[config.mk]
export PLATFORM = ihp-sg13g2
export DESIGN_NAME = sdm_bitstream_gen
export DESIGN_NICKNAME = d
export VERILOG_FILES = /design/src/rtl/sdm_pkg.sv /design/src/rtl/sdm_window_counter.sv /design/src/rtl/sdm_bitstream_gen.sv
export SDC_FILE = /design/constraint.sdc
export NUM_CORES = 1
export LEC_CHECK = 0
export BUFFER_PORTS_ARGS = -buffer_cell sg13g2_buf_2
export CORE_ASPECT_RATIO = 0.5
export CORE_MARGIN = 25
export CORE_UTILIZATION = 53
export CTS_BUF_LIST = sg13g2_buf_8
export DETAILED_ROUTE_END_ITERATION = 12
export GPL_ROUTABILITY_DRIVEN = 0
export PLACE_DENSITY = 0.78
export SLEW_MARGIN = 20
export SYNTH_ARGS = -nofsm -noshare
export SYNTH_HDL_FRONTEND = slang
export SYNTH_SLANG_ARGS = --single-unit
[constraint.sdc]
create_clock -name clock -period 1.67 [get_ports clock]
set_input_delay 0.334 -clock clock [delete_from_list [all_inputs] [get_ports clock]]
set_output_delay 0.334 -clock clock [all_outputs]
set_load 0.01 [all_outputs]
[src/rtl/sdm_pkg.sv]
// Shared constants, state encoding and level clamp for the sigma-delta bitstream generator.
package sdm_pkg;

    localparam int SDM_WINDOW_DEF = 100;
    localparam int SDM_CNT_W_DEF  = 17;

    typedef enum logic [0:0] {
        IDLE = 1'b0,
        RUN  = 1'b1
    } sdm_state_e;

    // Limits a requested level to the window length.
    function automatic logic [31:0] sdm_sat_clamp(input logic [31:0] level,
                                                  input logic [31:0] limit);
        logic [31:0] res;
        if (level > limit) begin
            res = limit;
        end else begin
            res = level;
        end
        return res;
    endfunction

endpackage

[src/rtl/sdm_window_counter.sv]
// Window position counter: wraps every WINDOW clocks while running, flags the last
// position and emits a registered pulse aligned with the first bit of each window.
module sdm_window_counter
    import sdm_pkg::*;
#(
    parameter int WINDOW = SDM_WINDOW_DEF,
    parameter int CNT_W  = SDM_CNT_W_DEF
) (
    input  logic clock,
    input  logic reset,
    input  logic run,
    output logic boundary,
    output logic window_start
);
    localparam logic [CNT_W-1:0] LAST_C = CNT_W'(WINDOW - 1);

    logic [CNT_W-1:0] win_cnt_r;
    logic             window_start_r;

    assign boundary     = run & (win_cnt_r == LAST_C);
    assign window_start = window_start_r;

    // Position counter and start-of-window pulse; parked at zero outside RUN.
    always_ff @(posedge clock) begin
        if (reset) begin
            win_cnt_r      <= {CNT_W{1'b0}};
            window_start_r <= 1'b0;
        end else if (run) begin
            if (win_cnt_r == LAST_C) begin
                win_cnt_r <= {CNT_W{1'b0}};
            end else begin
                win_cnt_r <= win_cnt_r + CNT_W'(1);
            end
            window_start_r <= (win_cnt_r == {CNT_W{1'b0}});
        end else begin
            win_cnt_r      <= {CNT_W{1'b0}};
            window_start_r <= 1'b0;
        end
    end

endmodule

[src/rtl/sdm_bitstream_gen.sv]
// First-order sigma-delta bitstream generator: emits exactly `level` ones per WINDOW clocks.
// Optional macro SDM_SAT_FLAG_EN adds the sat_flag output for clamped level transfers.
module sdm_bitstream_gen
    import sdm_pkg::*;
#(
    parameter int WINDOW = SDM_WINDOW_DEF,
    parameter int CNT_W  = SDM_CNT_W_DEF
) (
    input  logic             clock,
    input  logic             reset,
    input  logic             enable,
    input  logic [CNT_W-1:0] level_in,
    input  logic             level_valid,
    output logic             level_ready,
    output logic             dac_out,
    output logic             window_start,
    output logic             running
`ifdef SDM_SAT_FLAG_EN
    ,
    output logic             sat_flag
`endif
);
    localparam logic [CNT_W:0] WIN_EXT = (CNT_W + 1)'(WINDOW);

    sdm_state_e       state_r, state_next_s;
    logic [CNT_W-1:0] active_r, active_next_s;
    logic [CNT_W-1:0] pend_r, pend_next_s;
    logic             pend_full_r, pend_full_next_s;
    logic [CNT_W-1:0] acc_r, acc_next_s;
    logic [CNT_W:0]   acc_sum_s;
    logic             dac_r, dac_next_s;
    logic             running_r;
    logic             xfer_s;
    logic             run_s;
    logic             boundary_s;

    assign run_s       = (state_r == RUN);
    assign xfer_s      = level_valid & ~pend_full_r;
    assign acc_sum_s   = {1'b0, acc_r} + {1'b0, active_r};
    assign level_ready = ~pend_full_r;
    assign dac_out     = dac_r;
    assign running     = running_r;

    sdm_window_counter #(
        .WINDOW (WINDOW),
        .CNT_W  (CNT_W)
    ) u_win (
        .clock        (clock),
        .reset        (reset),
        .run          (run_s),
        .boundary     (boundary_s),
        .window_start (window_start)
    );

    // Next-state, handshake slot, accumulator and bit decision.
    always_comb begin
        state_next_s     = state_r;
        active_next_s    = active_r;
        pend_next_s      = pend_r;
        pend_full_next_s = pend_full_r;
        acc_next_s       = acc_r;
        dac_next_s       = 1'b0;

        // The slot only accepts when empty, so it never collides with a promotion below.
        if (xfer_s) begin
            pend_next_s      = CNT_W'(sdm_sat_clamp(32'(level_in), 32'(WINDOW)));
            pend_full_next_s = 1'b1;
        end else begin
            pend_next_s      = pend_r;
        end

        case (state_r)
            IDLE: begin
                acc_next_s = {CNT_W{1'b0}};
                dac_next_s = 1'b0;
                if (enable) begin
                    state_next_s = RUN;
                    if (pend_full_r) begin
                        active_next_s    = pend_r;
                        pend_full_next_s = 1'b0;
                    end else begin
                        active_next_s = active_r;
                    end
                end else begin
                    state_next_s = IDLE;
                end
            end
            RUN: begin
                if (acc_sum_s >= WIN_EXT) begin
                    dac_next_s = 1'b1;
                    acc_next_s = CNT_W'(acc_sum_s - WIN_EXT);
                end else begin
                    dac_next_s = 1'b0;
                    acc_next_s = acc_sum_s[CNT_W-1:0];
                end
                // acc is back to zero here, so a new level starts a clean window.
                if (boundary_s) begin
                    if (!enable) begin
                        state_next_s = IDLE;
                    end else if (pend_full_r) begin
                        active_next_s    = pend_r;
                        pend_full_next_s = 1'b0;
                    end else begin
                        state_next_s = RUN;
                    end
                end else begin
                    state_next_s = RUN;
                end
            end
            default: begin
                state_next_s = IDLE;
                acc_next_s   = {CNT_W{1'b0}};
                dac_next_s   = 1'b0;
            end
        endcase
    end

    // State, level and output registers.
    always_ff @(posedge clock) begin
        if (reset) begin
            state_r     <= IDLE;
            active_r    <= {CNT_W{1'b0}};
            pend_r      <= {CNT_W{1'b0}};
            pend_full_r <= 1'b0;
            acc_r       <= {CNT_W{1'b0}};
            dac_r       <= 1'b0;
            running_r   <= 1'b0;
        end else begin
            state_r     <= state_next_s;
            active_r    <= active_next_s;
            pend_r      <= pend_next_s;
            pend_full_r <= pend_full_next_s;
            acc_r       <= acc_next_s;
            dac_r       <= dac_next_s;
            running_r   <= (state_next_s == RUN);
        end
    end

`ifdef SDM_SAT_FLAG_EN
    logic sat_flag_r;

    // One-cycle flag after a transfer whose level had to be clamped.
    always_ff @(posedge clock) begin
        if (reset) begin
            sat_flag_r <= 1'b0;
        end else begin
            sat_flag_r <= xfer_s & (32'(level_in) > 32'(WINDOW));
        end
    end

    assign sat_flag = sat_flag_r;
`endif

endmodule
## Yosys cells after proc, flatten, opt, wreduce, memory -nomap -nowiden

Cells that the tools add are included.

- Bitwise gates (word level): 4
- Multiply operators: 0
- Add/subtract/negate cells: 3
- Divide/modulo/power cells: 0
- Reduce and logical (&&, ||, !) cells: 3
- Eq/ne operators: 2
- Shift operators: 0
- Muxes and demuxes: 17
- Order comparisons: 2

Operators with widths:

| cell | count |
|---|---|
| two-way mux 17 bit | 5 |
| one-hot mux 17 bit (2 select lines) | 2 |
| adder 17 x 17 -> 18 bit | 1 |
| >= comparator 18 x 7 -> 1 bit, second input constant | 1 |
| adder 17 x 1 -> 17 bit, second input constant | 1 |
| == test 17 x 7 -> 1 bit, second input constant | 1 |
| greater-than comparator 17 x 7 -> 1 bit, second input constant | 1 |
| logical NOT 17 bit | 1 |
| subtractor 17 x 7 -> 17 bit, second input constant | 1 |
| two-way mux 1 bit | 7 |
| one-hot mux 1 bit (2 select lines) | 3 |
| OR reduction 3 bit | 1 |
| AND 1 bit | 2 |
| inequality test 2 x 1 -> 1 bit, second input constant | 1 |
| NOT 1 bit | 2 |
| OR reduction 2 bit | 1 |

- Output and inout bits: 4
- Logic and storage cells: 39
- Memory bits (read-only): 0
- Bits of input ports: 21
- Flip-flop bits (word level): 72
- Latch bits: 0
- Memory bits (writable): 0
- Memories: 0

## Depth between registers and ports, before layout

Gate-level depths: netlist of the first run.

- Depth in word-level cells: 7
- Mapped depth: 10
- Depth with buffers taken out: 10

## Cells and area by module

From an unflattened synthesis of the first run, not the netlist that was laid out.

- Cell total of the unflattened synthesis: 357
- Area total of the unflattened synthesis: 5,646.0 µm²

By module, submodules not included:

| module | cells an instance | sequential area each (µm²) | times used | area an instance (µm²) |
|---|---|---|---|---|
| sdm_bitstream_gen | 263 | 1,665.6 | 1 | 3,935.0 |
| sdm_window_counter | 94 | 881.8 | 1 | 1,711.0 |

## Worst setup path before layout of the first run

Ideal clock, no wire load.

- Path type: flip-flop to flip-flop
- Start point: reg active_r[1]
- End point: reg acc_r[4]
- Path buffers: 0
- Period minus slack after synthesis: 1,695 ps
- Arrival: 1,573 ps
- Required time: 1,548 ps
- Setup time: 122 ps
- Path slack: -25 ps
- Stages on the path, launching flop included: 11
- Path through: dfrbpq_1 -> a22oi_1 -> o21ai_1 -> and3_2 -> a22oi_1 -> a21o_2 -> a21oi_2 -> a21oi_2 -> mux2_1 -> nor2_2 -> mux2_1

- Word-level cells in the longest chain between the ends: 4
- Elaborated cells between the ends (all ways): 5
- Those cells by class: add/sub: 2; order compare: 1; mux: 2

Ends and longest elaborated chain:

| item | line | source |
|---|---|---|
| from (decl) | sdm_bitstream_gen.sv:26 | `logic [CNT_W-1:0] active_r, active_next_s;` |
| from (signal assigned) | sdm_bitstream_gen.sv:122 | `active_r <= {CNT_W{1'b0}};` |
| from (signal assigned) | sdm_bitstream_gen.sv:130 | `active_r <= active_next_s;` |
| adder 17 x 17 -> 18 bit (*) | sdm_bitstream_gen.sv:39 | `assign acc_sum_s = {1'b0, acc_r} + {1'b0, active_r};` |
| subtractor 17 x 7 -> 17 bit / >= comparator 18 x 7 -> 1 bit (equally long branches) | sdm_bitstream_gen.sv:91, sdm_bitstream_gen.sv:89 |  |
| two-way mux 17 bit (*) | sdm_bitstream_gen.sv:89 | `if (acc_sum_s >= WIN_EXT) begin` |
| one-hot mux 17 bit (2 select lines) (*) | sdm_bitstream_gen.sv:72 | `case (state_r)` |
| to (signal assigned) | sdm_bitstream_gen.sv:125 | `acc_r <= {CNT_W{1'b0}};` |
| to (signal assigned) | sdm_bitstream_gen.sv:133 | `acc_r <= acc_next_s;` |
| to (decl) | sdm_bitstream_gen.sv:29 | `logic [CNT_W-1:0] acc_r, acc_next_s;` |

Mark *: on every way between the ends. The rest lies on a longest branch, timed or not.
A chain may end at the register's enable or synchronous reset.

## Worst setup path in the final report of the first run

Same ends and word-level chain as after synthesis.

==> flow_metrics.env, run 1 <==
export IMPL_n_antenna_cell=0
export IMPL_die_x_um=191
export IMPL_hold_slack_ns=0.296
export IMPL_post_synth_top_area_cell="dfrbpq_1"
export IMPL_synth_top_cell_area_share_pct=48.6
export IMPL_clock_sinks=52
export IMPL_overflow=0
export IMPL_fanout_violations=0
export IMPL_cellPowerDensity_nw_per_um2=457
export IMPL_skew_ns=0.00299
export IMPL_drv_slew=0
export IMPL_antenna_found_initial=0
export IMPL_cts_tree="built"
export IMPL_required_ns=1.73
export IMPL_hold_buffers=0
export IMPL_netlist_top_cells_area="dfrbpq_1 49%, nor2_1 8.3%, xnor2_1 6.6%, nand2_1 4.6%, xor2_1 4.2%"
export IMPL_pwr_share_clk_pct=23.9
export IMPL_ys_ff_latch=52
export IMPL_violations="negative setup slack"
export IMPL_die_height_um=120
export IMPL_path_class="flip-flop to flip-flop"
export IMPL_worst_setup_path_end_kind="flip-flop"
export IMPL_layout_nets=484
export IMPL_drt_metal2_wl_um=5050
export IMPL_layout_drive_gt1_share_pct=14.3
export IMPL_cell_internal_pwr_uw=2400
export IMPL_wl_per_cell_um=19.5
export IMPL_htreeDepth=3
export IMPL_syn_avg_cell_area_um2=15.8
export IMPL_start_util_pct=55.0
export IMPL_cts_buffers=9
export IMPL_post_route_util_pct=68.3
export IMPL_dp_hpwl_um=6890
export IMPL_cts_root_buf="buf_8"
export IMPL_final_common_cell="nor2_1"
export IMPL_startpoint_type="flip-flop"
export IMPL_syn_area_um2=5250
export IMPL_final_cell_mix="59 x nor2_1, 52 x tiehi, 48 x dfrbpq_1, 45 x buf_1, 33 x nand2_1"
export IMPL_max_freq_ghz=0.565
export IMPL_avgViaCountPerCell=5.55
export IMPL_finalSetupViolCount=14
export IMPL_port_buffers=24
export IMPL_power_share_sequential_pct=60.3
export IMPL_wl_metal4_um=441
export IMPL_grt_use_total_pct=5.54
export IMPL_syn_inst=332
export IMPL_p_sw_share_pct=19.4
export IMPL_dr_pass1_iters=4
export IMPL_areaGrowthSynthToFinish_pct=24.2
export IMPL_cp_arrival_ns=1.83
export IMPL_final_hold_viol_count=0
export IMPL_timing_final_ws_setup_ns=-0.101
export IMPL_grt_pass1_wl_um=14900
export IMPL_fillers=463
export IMPL_max_slew_margin_pct=90.4
export IMPL_grt_pass1_vias=2537
export IMPL_taps=0
export IMPL_ys_seq_area_share_pct=48.6
export IMPL_critPathMaxFanout=5
export IMPL_cap_viol_max_count=0
export IMPL_row_count=18
export IMPL_finalSetupTns_ns=-0.397
export IMPL_worstMarginPinSlew_ns=0.241
export IMPL_io_pins=25
export IMPL_grt_max_degree=9
export IMPL_drtIter0Drc=163
export IMPL_antenna_left=0
export IMPL_hold_class="flip-flop to flip-flop"
export IMPL_synth_ff_type="dfrbpq_1"
export IMPL_rsz0062_at_grt="true"
export IMPL_pwr_share_comb_pct=15.7
export IMPL_wl_metal3_um=3600
export IMPL_route_detailed_drc=0
export IMPL_clock_latency_ns=0.18
export IMPL_vias=2592
export IMPL_clk_path_buf_depth=2
export IMPL_synth_warnings=1
export IMPL_p_switching_uw=576
export IMPL_cts_clk_slew_worst_paths_ns=0.03
export IMPL_post_route_period_util_pct=106
export IMPL_core_region_area_um2=9540
export IMPL_top_layer_used="Metal5"
export IMPL_status="complete, but fails checks"
export IMPL_die_area_um2=22900
export IMPL_ir_drop_uv=4790
export IMPL_drt_total_wl_um=9100
export IMPL_fin_crit_ns=1.77
export IMPL_power_leakage_uw=0.224
export IMPL_ys_types=35
export IMPL_fin_total_pwr_uw=2970
[logic make-up after synthesis]
group,synth area share [%]
mux,1.07
compound gates,10.4
flops,48.6
buf+inv,2.49
other cells,0.138
simple gates,26.6
xor+xnor,10.8
[cell usage after synthesis, types with 7 or more instances]
library cell / number
nand2_1: 33
o21ai_1: 17
xnor2_1: 24
nand3_1: 13
nor3_1: 11
xor2_1: 15
or2_1: 7
nor2_1: 60
inv_1: 13
a21oi_1: 17
dfrbpq_1: 52
a22oi_1: 10
and2_1: 7
nor4_1: 9
[through the flow]
stage	cells	area, µm²	setup slack [ns]
6_report	467	6510	-0.101
5_1_grt	467	6510	-0.218
4_1_cts	459	6420	-0.0371
3_5_place_dp	435	6050	-0.0386
3_3_place_gp	435	6050	0.0399
2_1_floorplan	383	5620	0.0000305
[registers in the layout, summed over array words and instances (netlist names)]
| register | count |
|---|---|
| dac_out | 1 |
| pend_r | 7 |
| pend_full_r | 1 |
| acc_r | 17 |
| running | 1 |
| u_win.win_cnt_r | 17 |
| u_win.window_start | 1 |
| active_r | 7 |
[power by group through the flow]
stage	logic, µW	registers (µW)	clock network (µW)
3_5_place_dp	434	1810	0
5_1_grt	519	1800	783
3_3_place_gp	424	1810	0
4_1_cts	448	1790	732
6_report	467	1790	712
2_1_floorplan	332	1800	0
[final timing paths]
check | startpoint | endpoint | slack, ns | cells past startpoint
hold / removal | pend_r[5] | pend_r[5] | 0.30 | 2
hold reg to reg | pend_r[5] | pend_r[5] | 0.30 | 2
setup reg to reg | active_r[1] | acc_r[4] | -0.10 | 12
setup / recovery | active_r[1] | acc_r[4] | -0.10 | 12
[per-layer routing]
metal	vias up	global-route usage, %
Metal1	1390	-
Metal2	1117	14.4
Metal3	83	8.39
Metal4	2	0.180
Metal5	-	0
[final cells by class]
cell class                 instances  area (µm²)  share of cell area, %
tie                               52         377                   5.79
timing repair buffer              76         637                   9.78
inverter                          13        72.6                   1.11
clock inverter                     6        32.7                  0.501
sequential                        52        2550                   39.2
clock buffer                       9         212                   3.26
multi-input combinational        259        2630                   40.3
[critical path, cell delays in order, from the launching register on]
cell	delay [ns]
dfrbpq_2	0.20
a22oi_1	0.08
buf_2	0.11
o21ai_1	0.16
a21o_1	0.18
a22oi_1	0.11
or3_1	0.19
a21oi_2	0.11
buf_2	0.11
a21oi_2	0.06
mux2_1	0.14
nor2_2	0.05
mux2_1	0.16
[what timing repair did]
action	4_1_cts	5_1_grt
pin swaps	12	26
endpoints found under the hold margin	0	0
setup endpoints to repair	5	18
setup buffers	9	11
gates resized for setup	7	9
gates cloned	0	0
(Power assumes the default switching activity.)
==> inputs of run 2 (changes only) <==
--- a/config.mk
+++ b/config.mk
@@ -8,12 +8,14 @@
 export BUFFER_PORTS_ARGS = -buffer_cell sg13g2_buf_2
 export CORE_ASPECT_RATIO = 0.5
 export CORE_MARGIN = 25
-export CORE_UTILIZATION = 53
+export CORE_UTILIZATION = 54
 export CTS_BUF_LIST = sg13g2_buf_8
 export DETAILED_ROUTE_END_ITERATION = 12
 export GPL_ROUTABILITY_DRIVEN = 0
-export PLACE_DENSITY = 0.78
+export GPL_TIMING_DRIVEN = 0
+export PLACE_DENSITY = 0.79
 export SLEW_MARGIN = 20
 export SYNTH_ARGS = -nofsm -noshare
 export SYNTH_HDL_FRONTEND = slang
+export SYNTH_HIERARCHICAL = 1
 export SYNTH_SLANG_ARGS = --single-unit
==> flow_metrics.env, run 2 <==
export IMPL_status="complete, but fails checks"
export IMPL_violations="negative setup slack"
export IMPL_cts_clk_slew_worst_paths_ns=0.04
export IMPL_core_region_area_um2=9800
export IMPL_ys_types=36
export IMPL_fanout_violations=0
export IMPL_post_synth_top_area_cell="dfrbpq_1"
export IMPL_dr_pass1_iters=4
export IMPL_skew_ns=0.00478
export IMPL_synth_warnings=4
export IMPL_clk_path_buf_depth=2
export IMPL_cp_cell_sequence="nor2_1 -> or2_2 -> a221oi_1 -> buf_2 -> a21o_2 -> or4_1 -> a221oi_1 -> buf_2 -> buf_8 -> a21oi_2 -> a221oi_1 -> or3_1 -> nand2_2"
export IMPL_power_leakage_uw=0.213
export IMPL_p_sw_share_pct=21.6
export IMPL_die_area_um2=23800
export IMPL_die_x_um=195
export IMPL_timing_final_ws_setup_ns=-0.348
export IMPL_critPathMostFrequentCell="a221oi_1"
export IMPL_n_antenna_cell=0
export IMPL_vias=2974
export IMPL_die_height_um=122
export IMPL_crit_family="compound AO/OA/AOI/OAI gates"
export IMPL_grt_pass1_vias=2859
export IMPL_path_class="flip-flop to flip-flop"
export IMPL_route_detailed_drc=0
export IMPL_row_count=18
export IMPL_areaGrowthSynthToFinish_pct=24.9
export IMPL_layout_nets=527
export IMPL_drv_slew=0
export IMPL_startpoint_type="flip-flop"
export IMPL_wl_per_cell_um=21.6
export IMPL_syn_area_um2=5650
export IMPL_yosysMostFrequentCell="dfrbpq_1"
export IMPL_port_buffers=24
export IMPL_dp_cells=439
export IMPL_cp_arrival_ns=2.08
export IMPL_critPathMaxFanout=5
export IMPL_netlist_top_cells_count="52 x dfrbpq_1, 43 x nor2_1, 34 x nand2_1"
export IMPL_netlist_top_cells_area="dfrbpq_1 45%, xnor2_1 7.7%, nor2_1 5.5%, nand2_1 4.4%, a21oi_1 3.7%"
export IMPL_antenna_left=0
export IMPL_p_switching_uw=688
export IMPL_reg_largest_list="acc_r (17), u_win/win_cnt_r (17)"
export IMPL_avgViaCountPerCell=5.82
export IMPL_synth_ff_type="dfrbpq_1"
export IMPL_cts_tree="built"
export IMPL_cts_root_buf="buf_8"
export IMPL_hold_class="flip-flop to flip-flop"
export IMPL_ir_drop_uv=6470
export IMPL_grt_pass1_wl_um=17500
export IMPL_clock_sinks=52
export IMPL_drt_total_wl_um=11000
export IMPL_max_slew_margin_pct=88.0
export IMPL_syn_inst=357
export IMPL_worstMarginPinSlew_ns=0.300
export IMPL_rsz0062_at_grt="true"
export IMPL_required_ns=1.73
export IMPL_grt_use_total_pct=6.24
export IMPL_drtIter0Drc=334
export IMPL_ys_seq_area_share_pct=45.1
export IMPL_antenna_found_initial=0
export IMPL_hold_slack_ns=0.295
export IMPL_final_cell_mix="59 x buf_1, 52 x tiehi, 50 x dfrbpq_1, 38 x nor2_1, 35 x buf_2"
export IMPL_pwr_share_clk_pct=23.0
export IMPL_post_route_period_util_pct=121
export IMPL_worst_setup_path_end_kind="flip-flop"
export IMPL_cell_internal_pwr_uw=2490
export IMPL_final_common_cell="buf_1"
export IMPL_start_util_pct=57.6
export IMPL_syn_avg_cell_area_um2=15.8
export IMPL_synth_top_cell_area_share_pct=45.1
export IMPL_fin_total_pwr_uw=3180
export IMPL_pwr_share_comb_pct=20.1
export IMPL_dp_hpwl_um=7350
export IMPL_cpPeakStageDelay_ns=0.22
export IMPL_overflow=0
export IMPL_io_pins=25
export IMPL_clock_latency_ns=0.18
export IMPL_cp_slowest_cell="dfrbpq_1"
export IMPL_fin_crit_ns=2.02
export IMPL_grt_max_degree=9
export IMPL_layout_drive_gt1_share_pct=16.4
export IMPL_stdcell_count=511
export IMPL_cap_viol_max_count=0
export IMPL_max_freq_ghz=0.495
export IMPL_final_hold_viol_count=0
export IMPL_cellPowerDensity_nw_per_um2=451
export IMPL_taps=0
export IMPL_power_share_sequential_pct=56.9
export IMPL_ys_ff_latch=52
export IMPL_crit_buf_inv=3
export IMPL_finalSetupViolCount=16
export IMPL_cts_buffers=9
export IMPL_htreeDepth=3
export IMPL_fillers=443
==> run 2: repair_timing <==
item	4_1_cts	5_1_grt
gates resized for setup	14	10
setup buffers	58	7
setup endpoints to repair	16	16
pin swaps	18	13
hold buffers	0	0
endpoints found under the hold margin	0	0
==> run 2: cells by family after synthesis <==
kind of cell | synth area share [%]
simple gates | 28.9
mux | 0.643
buf+inv | 4.24
compound gates | 10.3
xor+xnor | 10.5
other cells | 0.257
flops | 45.1
==> run 2: per-layer routing <==
| metal | wire, µm | track usage (%) | vias up |
|---|---|---|---|
| Metal1 | - | - | 1522 |
| Metal2 | 6500 | 18.4 | 1313 |
| Metal3 | 3760 | 7.56 | 137 |
| Metal4 | 779 | 0.761 | 2 |
| Metal5 | 3 | 0 | - |
==> run 2: path summary, 6_finish.rpt <==
| kind | startpoint | to | slack (ns) | depth (start not counted) |
|---|---|---|---|---|
| setup / recovery | active_r[1] | acc_r[4] | -0.35 | 13 |
| hold / removal | pend_r[5] | pend_r[5] | 0.30 | 2 |
| setup reg to reg | active_r[1] | acc_r[4] | -0.35 | 13 |
| hold reg to reg | pend_r[5] | pend_r[5] | 0.30 | 2 |
==> run 2: through the flow <==
step	setup slack [ns]	TNS, ns	utilization (%)	instance area [µm²]
final	-0.348	-4.50	72.0	7050
after detailed placement	-0.832	-10.78	64.6	6330
after CTS	-0.268	-3.41	72.0	7050
after global placement	-0.479	-5.95	64.1	6280
after floorplan	-0.213	-1.17	-	6060
after global routing	-0.491	-6.71	72.0	7050
==> run 2: worst register-to-register path: stages (launching register included) <==
cell and delay [ns]:
dfrbpq_1 0.22, nor2_1 0.14, or2_2 0.15, a221oi_1 0.09, buf_2 0.12, a21o_2 0.16, or4_1 0.17, a221oi_1 0.16
buf_2 0.13, buf_8 0.08, a21oi_2 0.08, a221oi_1 0.21, or3_1 0.15, nand2_2 0.05
==> run 2: layout make-up <==
type | instances | area, µm² | area share, %
Timing Repair Buffer | 90 | 766 | 10.9
Multi-Input combinational cell | 276 | 2900 | 41.2
Buffer | 10 | 122 | 1.72
Tie cell | 52 | 377 | 5.35
Sequential cell | 52 | 2550 | 36.2
Clock buffer | 9 | 212 | 3.01
Inverter | 15 | 83.5 | 1.18
Clock inverter | 7 | 38.1 | 0.540
==> run 2: power by group through the flow <==
stage	Sequential (µW)	Combinational (µW)	Clock, µW
global route	1810	694	794
CTS	1810	596	747
finish	1810	639	731
detailed placement	1820	444	0
floorplan	1810	354	0
global placement	1820	427	0
==> inputs of run 3 (changes only) <==
--- a/config.mk
+++ b/config.mk
@@ -6,14 +6,14 @@
 export NUM_CORES = 1
 export LEC_CHECK = 0
 export BUFFER_PORTS_ARGS = -buffer_cell sg13g2_buf_2
+export CAP_MARGIN = 20
 export CORE_ASPECT_RATIO = 0.5
 export CORE_MARGIN = 25
-export CORE_UTILIZATION = 54
-export CTS_BUF_LIST = sg13g2_buf_8
+export CORE_UTILIZATION = 53
 export DETAILED_ROUTE_END_ITERATION = 12
 export GPL_ROUTABILITY_DRIVEN = 0
 export GPL_TIMING_DRIVEN = 0
-export PLACE_DENSITY = 0.79
+export PLACE_DENSITY = 0.78
 export SLEW_MARGIN = 20
 export SYNTH_ARGS = -nofsm -noshare
 export SYNTH_HDL_FRONTEND = slang
==> flow_metrics.env, run 3 (synthesis gave the netlist of run 2 again) <==
export IMPL_status="complete, but fails checks"
export IMPL_violations="negative setup slack"
export IMPL_cp_cell_sequence="buf_8 -> buf_16 -> xnor2_1 -> nor4_2 -> a22oi_1 -> buf_1 -> nand2b_1 -> nand4_1 -> a221oi_1 -> buf_2 -> buf_8 -> a21oi_2 -> a221oi_1 -> or3_1 -> nand2_2"
export IMPL_cellPowerDensity_nw_per_um2=448
export IMPL_final_common_cell="buf_1"
export IMPL_rrSetupSlack_ns=-0.40
export IMPL_antenna_left=0
export IMPL_fin_crit_ns=2.07
export IMPL_holdPathEnd="active_r[1]"
export IMPL_avgViaCountPerCell=5.76
export IMPL_min_path_cells=2
export IMPL_core_region_area_um2=9900
export IMPL_seq_area_um2=2560
export IMPL_die_area_um2=24100
export IMPL_drv_slew=0
export IMPL_worstMarginPinSlew_ns=0.322
export IMPL_timing_final_ws_setup_ns=-0.395
export IMPL_post_route_period_util_pct=124
export IMPL_vias=2907
export IMPL_taps=0
export IMPL_drt_total_wl_um=10600
export IMPL_row_count=18
export IMPL_drtIter0Drc=249
export IMPL_wl_metal3_um=3810
export IMPL_startpoint_type="flip-flop"
export IMPL_dr_pass1_iters=4
export IMPL_finalSetupViolCount=16
export IMPL_rsz0062_at_grt="true"
export IMPL_reg_largest_list="acc_r (17), u_win/win_cnt_r (17)"
export IMPL_wl_per_cell_um=21.1
export IMPL_grt_max_degree=9
export IMPL_dp_hpwl_um=7260
export IMPL_power_leakage_uw=0.216
export IMPL_cpPeakStageDelay_ns=0.21
export IMPL_critPathMaxFanout=6
export IMPL_cts_buffers=9
export IMPL_max_freq_ghz=0.484
export IMPL_n_antenna_cell=0
export IMPL_layout_nets=521
export IMPL_hold_buffers=0
export IMPL_clk_path_buf_depth=2
export IMPL_rr_worst_depth=15
export IMPL_areaGrowthSynthToFinish_pct=26.2
export IMPL_drt_metal2_wl_um=6120
export IMPL_max_slew_margin_pct=87.2
export IMPL_min_from="pend_r[1]"
export IMPL_htreeDepth=3
export IMPL_final_hold_viol_count=0
export IMPL_path_class="flip-flop to flip-flop"
export IMPL_grt_use_total_pct=5.82
export IMPL_crit_buf_inv=5
export IMPL_wl_metal4_um=698
export IMPL_finalSetupTns_ns=-5.00
export IMPL_top_layer_used="Metal5"
export IMPL_skew_ns=0.00275
export IMPL_antenna_found_initial=0
export IMPL_start_util_pct=57.1
export IMPL_hold_slack_ns=0.297
export IMPL_clock_latency_ns=0.17
export IMPL_die_height_um=123
export IMPL_timing_rr_end="acc_r[4]"
export IMPL_crit_family="compound AO/OA/AOI/OAI gates"
export IMPL_layout_drive_gt1_share_pct=19.4
export IMPL_fanout_violations=0
export IMPL_die_x_um=196
export IMPL_hold_class="flip-flop to flip-flop"
export IMPL_worst_setup_path_end_kind="flip-flop"
export IMPL_cp_slowest_cell="a221oi_1"
export IMPL_overflow=0
export IMPL_io_pins=25
export IMPL_r2r_start="acc_r[3]"
export IMPL_fillers=456
export IMPL_multi_input_area_um2=2940
export IMPL_grt_pass1_wl_um=16900
export IMPL_fin_total_pwr_uw=3190
export IMPL_cts_root_buf="buf_8"
export IMPL_cts_clk_slew_worst_paths_ns=0.03
export IMPL_required_ns=1.73
export IMPL_cts_tree="built"
export IMPL_cap_viol_max_count=0
export IMPL_port_buffers=24
export IMPL_route_detailed_drc=0
export IMPL_final_cell_mix="55 x buf_1, 52 x tiehi, 44 x dfrbpq_1, 37 x nor2_1, 34 x buf_2"
export IMPL_cp_arrival_ns=2.12
export IMPL_clock_sinks=52
export IMPL_ir_drop_uv=6730
export IMPL_grt_pass1_vias=2809
-- run 3: cell count changes in the layout (fill, tap and decap cells not counted), moves of 2 or more --
cell      change
inv_1         -3
dfrbpq_1      -6
buf_1         -4
buf_16        +2
dfrbpq_2      +6
-- run 3: worst max path at each step --
stage,startpoint,end,slack (ns),cells past startpoint
floorplan,active_r[3],acc_r[4],-0.21,11
global placement,active_r[1],acc_r[4],-0.48,10
finish,acc_r[3],acc_r[4],-0.40,15
global route,acc_r[3],acc_r[4],-0.52,14
CTS,active_r[3],acc_r[4],-0.33,15
detailed placement,active_r[3],acc_r[10],-0.88,13
-- run 3: layer usage --
layer	up-vias	global-route usage, %
Metal5	-	0
Metal4	2	0.289
Metal2	1283	16.3
Metal3	114	7.73
Metal1	1508	-
-- run 3: area by class of cell --
| cell class | instances | share of cell area, % |
|---|---|---|
| plain buffers | 9 | 1.60 |
| clock buffers | 12 | 3.28 |
| clock inverters | 4 | 0.305 |
| inverters | 15 | 1.22 |
| multi-input cells | 276 | 41.2 |
| flip-flops and latches | 52 | 35.9 |
| tie cells | 52 | 5.30 |
| repair buffers | 85 | 11.2 |
-- run 3: worst min-delay path, stage by stage, from the launching register on --
cell,delay [ns]
dfrbpq_1,0.18
nand2_1,0.04
a21oi_1,0.05
-- run 3: timing repair --
item / 4_1_cts / 5_1_grt
setup endpoints to repair: 16 / 16
setup buffers: 37 / 23
pin swaps: 18 / 20
gates resized for setup: 26 / 13
-- run 3: per-stage QoR --
step	std cells	setup WS [ns]	utilization (%)	instance area (µm²)
after floorplan	407	-0.213	-	6060
after global placement	431	-0.479	63.4	6280
after detailed placement	439	-0.878	64.0	6330
after CTS	488	-0.332	70.2	6950
after global routing	505	-0.520	72.0	7130
final	505	-0.395	72.0	7130
-- run 3: where the power goes --
group	internal, µW	switching, µW
registers	1760	45.6
clock network	424	313
logic	328	318
total	2520	677
